[src/rtl/snn_batch_scheduler_if.sv]
// -----------------------------------------------------------------------------
// snn_batch_scheduler_if
//
// Purpose
//   Bundles the signals of the SNN batch scheduler into one interface:
//   run control and status (towards axi_cfg_regs), shared-memory arbitration
//   (towards the host), and network / output-count RAM sequencing (towards
//   if_network, spike_pattern_mem and the output-count RAM).
//
// Parameters
//   BATCH_ADDR_WIDTH        width of the batch select (BW)
//   OUTPUT_SPIKE_ADDR_BITS  width of the output-neuron index (OA)
//   Both must match the parameters of the scheduler instance using it.
//
// Modports
//   slave   the scheduler: takes control inputs, drives status / sequencing
//   master  the controlling side (register block or testbench)
//
// Signal summary
//   start         1       1-cycle run request
//   abort         1       terminate current run
//   num_batches   BW+1    batches per run, sampled on start
//   sim_time      32      timesteps per batch, sampled on start
//   host_mem_req  1       host requests the shared memory port
//   host_mem_gnt  1       host owns the shared memory port
//   net_rst       1       network + spike-counter reset
//   net_step      1       timestep enable
//   batch_sel     BW      current spike-pattern batch
//   cnt_rd_idx    OA      spike-counter read index
//   cnt_wr_en     1       output-count RAM write strobe
//   cnt_wr_addr   BW+OA   {batch_sel, cnt_rd_idx}
//   busy          1       run in progress
//   done          1       sticky run-complete flag
//   aborted       1       sticky, last run ended by abort
//   irq           1       1-cycle pulse on run completion
// -----------------------------------------------------------------------------
interface snn_batch_scheduler_if #(
   parameter int BATCH_ADDR_WIDTH       = 6,
   parameter int OUTPUT_SPIKE_ADDR_BITS = 4
);

   // run control / status
   logic                                         start;
   logic                                         abort;
   logic [BATCH_ADDR_WIDTH:0]                    num_batches;
   logic [31:0]                                  sim_time;
   logic                                         busy;
   logic                                         done;
   logic                                         aborted;
   logic                                         irq;

   // shared memory arbitration
   logic                                         host_mem_req;
   logic                                         host_mem_gnt;

   // network and output-count RAM sequencing
   logic                                         net_rst;
   logic                                         net_step;
   logic [BATCH_ADDR_WIDTH-1:0]                  batch_sel;
   logic [OUTPUT_SPIKE_ADDR_BITS-1:0]            cnt_rd_idx;
   logic                                         cnt_wr_en;
   logic [BATCH_ADDR_WIDTH+OUTPUT_SPIKE_ADDR_BITS-1:0] cnt_wr_addr;

   modport slave (
      input  start, abort, num_batches, sim_time, host_mem_req,
      output host_mem_gnt, net_rst, net_step, batch_sel, cnt_rd_idx,
             cnt_wr_en, cnt_wr_addr, busy, done, aborted, irq
   );

   modport master (
      output start, abort, num_batches, sim_time, host_mem_req,
      input  host_mem_gnt, net_rst, net_step, batch_sel, cnt_rd_idx,
             cnt_wr_en, cnt_wr_addr, busy, done, aborted, irq
   );

endinterface

[src/rtl/snn_batch_scheduler.sv]
// -----------------------------------------------------------------------------
// snn_batch_scheduler
//
// Purpose
//   Sequences multi-sample inference runs of the SNN core. For every batch of
//   a run it pulses the network reset, issues sim_time timestep enables
//   (STEP_CYCLES clocks apart), then drains the NUM_OUTPUTS spike counters
//   into the output-count RAM, one word per clock. The host gets the shared
//   RAM port only while the scheduler is idle (IDLE or DONE).
//
// Parameters
//   NUM_OUTPUTS             output neurons drained per batch (1..2**OA)
//   OUTPUT_SPIKE_ADDR_BITS  width of the output-neuron index (OA)
//   BATCH_ADDR_WIDTH        width of the batch select (BW)
//   STEP_CYCLES             clocks per timestep (>=1); net_step on the first
//
// Ports
//   S_AXI_ACLK     in   clock
//   S_AXI_ARESETN  in   asynchronous active-low reset
//   bus            snn_batch_scheduler_if.slave
//     in : start, abort, num_batches, sim_time, host_mem_req
//     out: host_mem_gnt (combinational), net_rst, net_step, batch_sel,
//          cnt_rd_idx, cnt_wr_en, cnt_wr_addr, busy, done, aborted, irq
//          (all registered)
// -----------------------------------------------------------------------------
module snn_batch_scheduler #(
   parameter int NUM_OUTPUTS            = 1,
   parameter int OUTPUT_SPIKE_ADDR_BITS = 4,
   parameter int BATCH_ADDR_WIDTH       = 6,
   parameter int STEP_CYCLES            = 2
) (
   input  logic                  S_AXI_ACLK,
   input  logic                  S_AXI_ARESETN,
   snn_batch_scheduler_if.slave  bus
);

   localparam int BW    = BATCH_ADDR_WIDTH;
   localparam int OA    = OUTPUT_SPIKE_ADDR_BITS;
   localparam int DIV_W = (STEP_CYCLES > 1) ? $clog2(STEP_CYCLES) : 1;

   localparam logic [DIV_W-1:0] DIV_LAST    = DIV_W'(STEP_CYCLES - 1);
   localparam logic [OA-1:0]    OUT_LAST    = OA'(NUM_OUTPUTS - 1);
   localparam logic [BW:0]      MAX_BATCHES = {1'b1, {BW{1'b0}}};
   localparam logic [BW:0]      ONE_BATCH   = (BW+1)'(1);

   // FSM encoding
   localparam logic [2:0] S_IDLE  = 3'd0;
   localparam logic [2:0] S_RST   = 3'd1;
   localparam logic [2:0] S_RUN   = 3'd2;
   localparam logic [2:0] S_DRAIN = 3'd3;
   localparam logic [2:0] S_NEXT  = 3'd4;
   localparam logic [2:0] S_DONE  = 3'd5;

   // A run is in progress in every state except IDLE and DONE.
   function automatic logic is_active(input logic [2:0] s);
      return (s == S_RST) || (s == S_RUN) || (s == S_DRAIN) || (s == S_NEXT);
   endfunction

   // ---------------------------------------------------------------------------
   // State and counters
   // ---------------------------------------------------------------------------
   logic [2:0]       state_q,     state_d;
   logic [BW-1:0]    batch_idx_q, batch_idx_d;
   logic [31:0]      ts_cnt_q,    ts_cnt_d;
   logic [DIV_W-1:0] div_cnt_q,   div_cnt_d;
   logic [OA-1:0]    out_idx_q,   out_idx_d;
   logic [BW:0]      nb_q,        nb_d;
   logic [31:0]      sim_time_q,  sim_time_d;

   // Registered outputs
   logic             net_rst_q;
   logic             net_step_q;
   logic [BW-1:0]    batch_sel_q;
   logic [OA-1:0]    cnt_rd_idx_q;
   logic             cnt_wr_en_q;
   logic             busy_q;
   logic             done_q;
   logic             aborted_q;
   logic             irq_q;

   logic             accept;
   logic             abort_take;
   logic             done_entry;
   logic [BW:0]      nb_clamped;
   logic [BW:0]      nb_last;

   // A batch count wider than the addressable range runs every batch once.
   assign nb_clamped = (bus.num_batches > MAX_BATCHES) ? MAX_BATCHES : bus.num_batches;
   assign nb_last    = nb_q - ONE_BATCH;

   // abort only acts on a run in progress; it overrides every other transition.
   assign abort_take = bus.abort && is_active(state_q);

   // ---------------------------------------------------------------------------
   // Next-state logic
   // ---------------------------------------------------------------------------
   // NOTE: every variable gets a default at the top of the combinational block
   // so that no path leaves it unassigned (which would infer a latch); blocking
   // assignments are used here so later statements see the updated values.
   always_comb begin
      state_d     = state_q;
      batch_idx_d = batch_idx_q;
      ts_cnt_d    = ts_cnt_q;
      div_cnt_d   = div_cnt_q;
      out_idx_d   = out_idx_q;
      nb_d        = nb_q;
      sim_time_d  = sim_time_q;
      accept      = 1'b0;

      case (state_q)
         S_IDLE, S_DONE: begin
            // The host keeps the RAM port while it asks for it; a start in
            // that window is dropped rather than queued.
            if (bus.start && !bus.host_mem_req) begin
               accept      = 1'b1;
               nb_d        = nb_clamped;
               sim_time_d  = bus.sim_time;
               batch_idx_d = '0;
               state_d     = (nb_clamped == '0) ? S_DONE : S_RST;
            end
         end

         S_RST: begin
            ts_cnt_d  = '0;
            div_cnt_d = '0;
            out_idx_d = '0;
            state_d   = (sim_time_q == '0) ? S_DRAIN : S_RUN;
         end

         S_RUN: begin
            // ts_cnt counts the enables issued so far; the current cycle
            // carries one when div_cnt is 0.
            if (div_cnt_q == '0) begin
               ts_cnt_d = ts_cnt_q + 32'd1;
            end
            if (div_cnt_q == DIV_LAST) begin
               div_cnt_d = '0;
               if (ts_cnt_d == sim_time_q) begin
                  out_idx_d = '0;
                  state_d   = S_DRAIN;
               end
            end else begin
               div_cnt_d = div_cnt_q + DIV_W'(1);
            end
         end

         S_DRAIN: begin
            if (out_idx_q == OUT_LAST) begin
               state_d = S_NEXT;
            end else begin
               out_idx_d = out_idx_q + OA'(1);
            end
         end

         S_NEXT: begin
            if ({1'b0, batch_idx_q} == nb_last) begin
               state_d = S_DONE;
            end else begin
               batch_idx_d = batch_idx_q + BW'(1);
               state_d     = S_RST;
            end
         end

         default: state_d = S_IDLE;
      endcase

      if (abort_take) begin
         state_d = S_DONE;
      end
   end

   // Entering DONE, either from a run or straight from an accepted zero-batch
   // start (which can happen while already sitting in DONE).
   assign done_entry = (state_d == S_DONE) && ((state_q != S_DONE) || accept);

   // ---------------------------------------------------------------------------
   // Sequential state and registered outputs
   // ---------------------------------------------------------------------------
   // Outputs are computed from the next state so that they are valid in the
   // same cycle the FSM sits in the corresponding state.
   // NOTE: sequential state uses non-blocking assignments only, and every
   // flop, including the latched run parameters, has a defined reset value.
   always_ff @(posedge S_AXI_ACLK or negedge S_AXI_ARESETN) begin
      if (!S_AXI_ARESETN) begin
         state_q      <= S_IDLE;
         batch_idx_q  <= '0;
         ts_cnt_q     <= '0;
         div_cnt_q    <= '0;
         out_idx_q    <= '0;
         nb_q         <= '0;
         sim_time_q   <= '0;
         net_rst_q    <= 1'b0;
         net_step_q   <= 1'b0;
         batch_sel_q  <= '0;
         cnt_rd_idx_q <= '0;
         cnt_wr_en_q  <= 1'b0;
         busy_q       <= 1'b0;
         done_q       <= 1'b0;
         aborted_q    <= 1'b0;
         irq_q        <= 1'b0;
      end else begin
         state_q      <= state_d;
         batch_idx_q  <= batch_idx_d;
         ts_cnt_q     <= ts_cnt_d;
         div_cnt_q    <= div_cnt_d;
         out_idx_q    <= out_idx_d;
         nb_q         <= nb_d;
         sim_time_q   <= sim_time_d;

         net_rst_q    <= (state_d == S_RST);
         net_step_q   <= (state_d == S_RUN) && (div_cnt_d == '0);
         cnt_wr_en_q  <= (state_d == S_DRAIN);
         cnt_rd_idx_q <= (state_d == S_DRAIN) ? out_idx_d : '0;
         busy_q       <= is_active(state_d);
         irq_q        <= done_entry;

         // batch_sel only moves when a batch starts, so it holds the last
         // batch after the run ends.
         if (state_d == S_RST) begin
            batch_sel_q <= batch_idx_d;
         end

         if (done_entry) begin
            done_q <= 1'b1;
         end else if (accept) begin
            done_q <= 1'b0;
         end

         if (abort_take) begin
            aborted_q <= 1'b1;
         end else if (accept) begin
            aborted_q <= 1'b0;
         end
      end
   end

   // ---------------------------------------------------------------------------
   // Output mapping
   // ---------------------------------------------------------------------------
   assign bus.host_mem_gnt = bus.host_mem_req && ((state_q == S_IDLE) || (state_q == S_DONE));
   assign bus.net_rst      = net_rst_q;
   assign bus.net_step     = net_step_q;
   assign bus.batch_sel    = batch_sel_q;
   assign bus.cnt_rd_idx   = cnt_rd_idx_q;
   assign bus.cnt_wr_en    = cnt_wr_en_q;
   assign bus.cnt_wr_addr  = {batch_sel_q, cnt_rd_idx_q};
   assign bus.busy         = busy_q;
   assign bus.done         = done_q;
   assign bus.aborted      = aborted_q;
   assign bus.irq          = irq_q;

endmodule
[src/flat_wrapper.sv]
// flat-port wrapper written by rule: the top's interface ports become plain ports
module snn_batch_scheduler_flat 
#(
   parameter int NUM_OUTPUTS            = 1,
   parameter int OUTPUT_SPIKE_ADDR_BITS = 4,
   parameter int BATCH_ADDR_WIDTH       = 6,
   parameter int STEP_CYCLES            = 2
)
  (S_AXI_ACLK, S_AXI_ARESETN, bus_start, bus_abort, bus_num_batches, bus_sim_time, bus_host_mem_req, bus_host_mem_gnt, bus_net_rst, bus_net_step, bus_batch_sel, bus_cnt_rd_idx, bus_cnt_wr_en, bus_cnt_wr_addr, bus_busy, bus_done, bus_aborted, bus_irq);
  snn_batch_scheduler_if #(.BATCH_ADDR_WIDTH(BATCH_ADDR_WIDTH), .OUTPUT_SPIKE_ADDR_BITS(OUTPUT_SPIKE_ADDR_BITS)) bus_i ();
  input  logic S_AXI_ACLK;
  input  logic S_AXI_ARESETN;
  input wire logic [$bits(bus_i.start)-1:0] bus_start;
  input wire logic [$bits(bus_i.abort)-1:0] bus_abort;
  input wire logic [$bits(bus_i.num_batches)-1:0] bus_num_batches;
  input wire logic [$bits(bus_i.sim_time)-1:0] bus_sim_time;
  input wire logic [$bits(bus_i.host_mem_req)-1:0] bus_host_mem_req;
  output wire logic [$bits(bus_i.host_mem_gnt)-1:0] bus_host_mem_gnt;
  output wire logic [$bits(bus_i.net_rst)-1:0] bus_net_rst;
  output wire logic [$bits(bus_i.net_step)-1:0] bus_net_step;
  output wire logic [$bits(bus_i.batch_sel)-1:0] bus_batch_sel;
  output wire logic [$bits(bus_i.cnt_rd_idx)-1:0] bus_cnt_rd_idx;
  output wire logic [$bits(bus_i.cnt_wr_en)-1:0] bus_cnt_wr_en;
  output wire logic [$bits(bus_i.cnt_wr_addr)-1:0] bus_cnt_wr_addr;
  output wire logic [$bits(bus_i.busy)-1:0] bus_busy;
  output wire logic [$bits(bus_i.done)-1:0] bus_done;
  output wire logic [$bits(bus_i.aborted)-1:0] bus_aborted;
  output wire logic [$bits(bus_i.irq)-1:0] bus_irq;
  assign bus_i.start = bus_start;
  assign bus_i.abort = bus_abort;
  assign bus_i.num_batches = bus_num_batches;
  assign bus_i.sim_time = bus_sim_time;
  assign bus_i.host_mem_req = bus_host_mem_req;
  assign bus_host_mem_gnt = bus_i.host_mem_gnt;
  assign bus_net_rst = bus_i.net_rst;
  assign bus_net_step = bus_i.net_step;
  assign bus_batch_sel = bus_i.batch_sel;
  assign bus_cnt_rd_idx = bus_i.cnt_rd_idx;
  assign bus_cnt_wr_en = bus_i.cnt_wr_en;
  assign bus_cnt_wr_addr = bus_i.cnt_wr_addr;
  assign bus_busy = bus_i.busy;
  assign bus_done = bus_i.done;
  assign bus_aborted = bus_i.aborted;
  assign bus_irq = bus_i.irq;
  snn_batch_scheduler #(.NUM_OUTPUTS(NUM_OUTPUTS), .OUTPUT_SPIKE_ADDR_BITS(OUTPUT_SPIKE_ADDR_BITS), .BATCH_ADDR_WIDTH(BATCH_ADDR_WIDTH), .STEP_CYCLES(STEP_CYCLES)) u_core (.S_AXI_ACLK(S_AXI_ACLK), .S_AXI_ARESETN(S_AXI_ARESETN), .bus(bus_i));
endmodule
[config.mk]
export PLATFORM = asap7
export DESIGN_NAME = snn_batch_scheduler_flat
export DESIGN_NICKNAME = d
export VERILOG_FILES = /design/src/rtl/snn_batch_scheduler_if.sv /design/src/rtl/snn_batch_scheduler.sv /design/src/flat_wrapper.sv
export SDC_FILE = /design/constraint.sdc
export NUM_CORES = 1
export LEC_CHECK = 0
export ABC_AREA = 1
export ABC_CLOCK_PERIOD_IN_PS = 610
export BUFFER_PORTS_ARGS = -buffer_cell BUFx3_ASAP7_75t_R
export CAP_MARGIN = 5
export CORE_MARGIN = 0.75
export CORE_UTILIZATION = 36
export CORNER = TC
export CTS_BUF_LIST = BUFx8_ASAP7_75t_R
export DETAILED_ROUTE_END_ITERATION = 10
export PLACE_DENSITY = 0.58
export REMOVE_ABC_BUFFERS = 1
export SETUP_SLACK_MARGIN = 50.0
export SYNTH_ARGS = -nofsm -noshare
export SYNTH_HDL_FRONTEND = slang
export SYNTH_SLANG_ARGS = --single-unit
[constraint.sdc]
# times in ps, capacitances in fF
create_clock -name S_AXI_ACLK -period 610 [get_ports S_AXI_ACLK]
set_input_delay 122 -clock S_AXI_ACLK [delete_from_list [all_inputs] [get_ports S_AXI_ACLK]]
set_output_delay 122 -clock S_AXI_ACLK [all_outputs]
set_load 10 [all_outputs]
# [Word-level counts from Yosys, hierarchy flattened]
# Cells that the tools add are included.
[op_classes] n_addsub=5 mul=0 div_mod_pow=0 n_lt_le_gt_ge=1 n_eq_ne=13 shift=0 n_mux=28 n_bitwise=1 n_reduce_logical=23
[op_table] operator="$mux 32" count=2
[op_table] operator="$pmux 32 s2" count=1
[op_table] operator="$add 32x1->32 const B" count=1
[op_table] operator="$eq 32x32->1" count=1
[op_table] operator="$logic_not 32->1" count=1
[op_table] operator="$mux 3" count=7
[op_table] operator="$mux 4" count=4
[op_table] operator="$pmux 3 s5" count=1
[op_table] operator="$eq 3x2->1 const B" count=4
[op_table] operator="$eq 3x3->1 const B" count=4
[op_table] operator="$mux 6" count=2
[op_table] operator="$pmux 4 s3" count=1
[op_table] operator="$pmux 6 s2" count=1
[op_table] operator="$logic_or 1x1->1" count=8
[op_table] operator="$eq 6x7->1" count=1
[op_table] operator="$gt 7x7->1 const B" count=1
[op_table] operator="$logic_not 7->1" count=1
[op_table] operator="$mux 1" count=7
[op_table] operator="$mux 7" count=1
[op_table] operator="$sub 7x1->7 const B" count=1
[op_table] operator="$add 6x1->6 const B" count=1
[op_table] operator="$eq 3x1->1 const B" count=2
[op_table] operator="$reduce_bool 2->1" count=3
[op_table] operator="$logic_and 1x1->1" count=5
[op_table] operator="10 further kinds" count=10
[totals] ff_bits=102 latchBits=0 ram_bits=0 mem_bits_ro=0 out_inout_bits=28 word_cells=87 n_memories=0

# [Depth between registers and ports, before layout]
[depth] ltp_word=12 depth_mapped=19 mapped_depth_nobuf=18

# [Least setup slack after synthesis]
# Ideal clock, no wire load.
[synth_path] path_type="reg2reg" start="register u_core.ts_cnt_q[0]" end="register u_core.batch_sel_q[0] (netlist: u_core.bus.batch_sel[0])" setup_ps=22.1 arrival_time_ps=449.6 required_ps=587.9 path_slack_ps=138.3 path_stages_with_launch=17 n_path_buf=1 period_less_slack_ps=471.7 cell_sequence="DFFASRHQNx1 NOR2x2 NAND2x2 NOR2x2 NAND2x2 NOR2x2 XOR2x1 XOR2x2 NOR2x1 NAND3x1 NOR2x1 NAND2x1 OAI21x1 AOI21x1 BUFx4f NOR3x1 NOR2x2"
[synth_between] elab_chain_cells=9
[synth_lines] element="start, declared" line_no="snn_batch_scheduler.sv:64" text="logic [31:0] ts_cnt_q, ts_cnt_d;"
[synth_lines] element="start signal, assigned" line_no="snn_batch_scheduler.sv:204" text="ts_cnt_q <= ts_cnt_d;"
[synth_lines] element="$add 32x1->32" line_no="snn_batch_scheduler.sv:134" text="ts_cnt_d = ts_cnt_q + 32'd1;"
[synth_lines] element="$mux 32 *" line_no="snn_batch_scheduler.sv:133" text="if (div_cnt_q == '0) begin"
[synth_lines] element="$mux 32 *" line_no="snn_batch_scheduler.sv:110" text="case (state_q)"
[synth_lines] element="$eq 32x32->1 *" line_no="snn_batch_scheduler.sv:138" text="if (ts_cnt_d == sim_time_q) begin"
[synth_lines] element="$mux 3 *" line_no="snn_batch_scheduler.sv:138"
[synth_lines] element="$mux 3 *" line_no="snn_batch_scheduler.sv:136" text="if (div_cnt_q == DIV_LAST) begin"
[synth_lines] element="$pmux 3 s5 *" line_no="snn_batch_scheduler.sv:110"
[synth_lines] element="$mux 3 *" line_no="snn_batch_scheduler.sv:167" text="if (abort_take) begin"
[synth_lines] element="$eq 3x1->1 *" line_no="snn_batch_scheduler.sv:219" text="if (state_d == S_RST) begin"
[synth_lines] element="end signal, assigned" line_no="snn_batch_scheduler.sv:220" text="batch_sel_q <= batch_idx_d;"
[synth_lines] element="end, declared" line_no="snn_batch_scheduler.sv:73" text="logic [BW-1:0] batch_sel_q;"
# Every way passes the cells marked *; elsewhere a longest branch is shown, timed or not. The select of a mux whose other input is x is not followed.
# A chain may end at the register's enable or synchronous reset.

# [Final worst setup path]
[layout_path] start="register u_core.div_cnt_q" end="register u_core.batch_sel_q[4] (netlist: u_core.bus.batch_sel[4])"
[layout_between] elab_chain_cells=8
[layout_lines] element="start, declared" line_no="snn_batch_scheduler.sv:65" text="logic [DIV_W-1:0] div_cnt_q, div_cnt_d;"
[layout_lines] element="start signal, assigned" line_no="snn_batch_scheduler.sv:205" text="div_cnt_q <= div_cnt_d;"
[layout_lines] element="$mux 32" line_no="snn_batch_scheduler.sv:133"
[layout_lines] element="$mux 32" line_no="snn_batch_scheduler.sv:110"
[layout_lines] element="$eq 32x32->1" line_no="snn_batch_scheduler.sv:138"
[layout_lines] element="$mux 3" line_no="snn_batch_scheduler.sv:138"
[layout_lines] element="$mux 3 *" line_no="snn_batch_scheduler.sv:136"
[layout_lines] element="$pmux 3 s5 *" line_no="snn_batch_scheduler.sv:110"
[layout_lines] element="$mux 3 *" line_no="snn_batch_scheduler.sv:167"
[layout_lines] element="$eq 3x1->1 *" line_no="snn_batch_scheduler.sv:219"
# Marks and branches as above.

==> run summary <==
Starting density of the core - 36.6%
Filler cells - 1,478
F_max - 1970 MHz
Pins over their slew limit - 0
Hold Path Class - reg -> reg
Die H - 18.5 µm
M2 WL - 875 µm
Cell Pwr Density - 8240 nW/µm²
CTS root buf - BUFx8
Core ar. - 284 µm²
Most numerous cell on the critical path - NOR2x1
Final period utilization - 83.3%
All-layer global routing usage - 7.46%
Hold_buf cts - 0
Htree depth - 3
DRC violations left - 0
Worst hold start - u_core.bus.done
Worst path arrival time - 549 ps
I/O pin cnt - 72
Clock tree buffer depth - 2
FP Rows - 62
Synth top area cells - DFFASRHQNx1 (37%), NOR2x1 (9.8%), NAND2x1 (6.6%)
Routed wl M4 - 127 µm
CP Max Fanout - 9
Final Setup Violations - 0
Outcome - completed
Drt via density - 6.46
Die ar. - 342 µm²
Cell taking the most area after synthesis - DFFASRHQNx1
Post-DP HPWL - 1550 µm
Share of async-settable or async-resettable flops after synthesis - 100%
CTS tree - built
P_int - 0.498 mW
Most common cell in the netlist - INVx1
Kind of cell adding the most delay to the critical path - simple AND/OR/NAND/NOR gates
RSZ-0062 raised after global routing - false
Reg2Reg Launch Point - u_core.div_cnt_q
Initial DRC Count - 118
Share of layout cells above drive strength 1 - 19.5%
Syn_area_per_cell - 0.133 µm²
Crit path largest cell delay - 106 ps
PortBufs - 71
Post-Syn Instances - 782
Hold WS - 58.4 ps
Number of nets in the layout - 982
Ys flop type - DFFASRHQNx1
M3 wire len - 992 µm
VDD IR max - 4.51 mV
Hold Path Cell Cnt - 1
Total power - 0.980 mW
CP endpoint kind - flop
Worst Path Required - 651 ps
FF-to-FF setup slack - 102 ps
Reg power frac - 30.9%
RD Place Congestion - 0.577
N_diodes - 0
CTS sink cnt - 102
Mapped cell area - 104 µm²
Slowest CP cell - DFFASRHQNx1
Top-area cell type share of the netlist area - 37.2%
Clock skew - 6.09 ps
Layout area overhead - 14.2%
Total congestion overflow - 0
Post-synth top cells - INVx1 (121), NOR2x1 (116), DFFASRHQNx1 (102), NAND2x1 (78), AO21x1 (47)
Number of max-cap violations - 0
Pleak - 77.4 nW
Final hold violations - 0
TritonCTS Buffers - 9
Comb pwr share - 54.8%
WL final - 2040 µm
Worst setup SP type - flop
WL/cell - 1.91 µm
Post-route minimum period - 508 ps
Synth unique cells - 37
Bufs and invs on worst path - 1
Pin count of the biggest net entering global routing - 77
Clock share of power - 14.3%
Reg2Reg Capture Point - u_core.bus.batch_sel[4]
#FFs+latches synth - 102
Routed via count - 6,894
Worst-Skew Late Latency - 60 ps
Vias in the first global route - 6,473
Max-slew headroom - 24.4%
Worst Reg-to-Reg Cells - 17
Critical path class - reg -> reg
Net Sw Frac - 49.2%
Reg clk slew, reported paths - 21 ps
Hold Path Sink - u_core.bus.done
Global-route wire length before repair - 3240 µm
CP cell instances - INVx3 -> NOR3x1 -> NAND2x1 -> NOR2x1 -> NAND3x1 -> AOI21x1 -> NOR2x1 -> NAND2x1 -> NOR2x1 -> NAND2x2 -> NOR2x1 -> NAND2x1 -> NOR2x1 -> AOI21x1 -> AOI21x1 -> AOI21x1 -> NOR2x2
Drt pass-1 iters - 4
Least-Margin Pin Slew - 242 ps
YS warnings - 1
Net Switching - 0.482 mW
Chip Width - 18.5 µm
Routed Antenna Nets - 0
Share of the yosys chip area belonging to registers - 37.2%
==> logic make-up after synthesis <==
kind of cell | Yosys count | share of synthesized area, %
AOI/OAI and AO/OA | 175 | 18.9
xor gates and xnor gates | 25 | 3.92
buffers and inverters | 161 | 8.03
DFF | 102 | 37.2
other | 1 | 0.0420
and+or+nand+nor | 318 | 32.0
==> metal layers <==
| metal | up-vias | global-route usage (%) | share of wire, % |
|---|---|---|---|
| M1 | 2708 | - | - |
| M2 | 3854 | 18.3 | 43 |
| M3 | 279 | 14.9 | 49 |
| M4 | 53 | 1.56 | 6.2 |
| M5 | 0 | 1.55 | 2.0 |
| M6 | 0 | 0 | 0 |
| M7 | - | 0 | 0 |
==> power groups by stage <==
stage / Sequential [mW] / Clock [mW] / Combinational [mW]
2_1_floorplan: 0.299 / 0 / 0.446
3_3_place_gp: 0.309 / 0 / 0.531
3_5_place_dp: 0.309 / 0 / 0.534
4_1_cts: 0.304 / 0.143 / 0.535
5_1_grt: 0.309 / 0.148 / 0.565
6_report: 0.303 / 0.140 / 0.537
==> registers in the layout, indices dropped and copies added, names as in the netlist, 3 cells and up <==
name                   count
u_core.nb_q                7
u_core.bus.batch_sel       6
u_core.batch_idx_q         6
u_core.bus.cnt_rd_idx      4
u_core.out_idx_q           4
u_core.sim_time_q         32
u_core.ts_cnt_q           32
u_core.state_q             3
==> stage by stage <==
step	util [%]	area (µm²)	setup WS (ps)	setup TNS, ps	instances
2_1_floorplan	-	106	-64.7	-694	847
3_3_place_gp	40.9	116	76.6	0	1049
3_5_place_dp	40.9	116	68.3	0	1049
4_1_cts	41.8	119	68.8	0	1065
5_1_grt	41.9	119	77.0	0	1067
6_report	41.9	119	102	0	1067
==> placed cells by master, fill, tap and decap left out, types with 12 or more instances in the layout <==
master         n
OAI21x1       38
NAND2x1       78
BUFx3         79
NOR2x2        19
AND3x1        12
NOR3x1        21
DFFASRHQNx1  102
XOR2x2        14
NAND3x1       25
INVx1        121
OAI22x1       15
AO21x1        47
AO22x1        15
TIEHIx1      102
NOR2x1       116
AO32x1        13
AND2x2        21
AOI21x1       35
==> worst max path at each step <==
stage | from | end | slack [ps] | cells after the start
after floorplan | u_core.state_q[2] | u_core.bus.batch_sel[0] | -65 | 13
after global placement | u_core.ts_cnt_q[0] | u_core.bus.batch_sel[2] | 77 | 15
after detailed placement | u_core.ts_cnt_q[0] | u_core.bus.batch_sel[4] | 68 | 15
after CTS | u_core.ts_cnt_q[0] | u_core.bus.batch_sel[4] | 69 | 15
after global routing | u_core.div_cnt_q | u_core.bus.batch_sel[1] | 77 | 17
final | u_core.div_cnt_q | u_core.bus.batch_sel[4] | 102 | 17
==> area by class of cell <==
type	instances	area [µm²]	share of cell area (%)
tie cells	102	4.46	3.75
inverters	125	5.54	4.66
well taps	124	3.62	3.04
repair buffers	80	7.06	5.94
clock inverters	7	0.962	0.810
clock buffers	9	1.57	1.32
multi-input cells	518	57.0	47.9
flip-flops and latches	102	38.7	32.5
==> repair_timing <==
| item | 4_1_cts | 5_1_grt |
|---|---|---|
| endpoints found under the setup margin | 0 | 3 |
| setup buffers | 0 | 2 |
| gates resized for setup | 0 | 0 |
(Power assumes the default switching activity.)
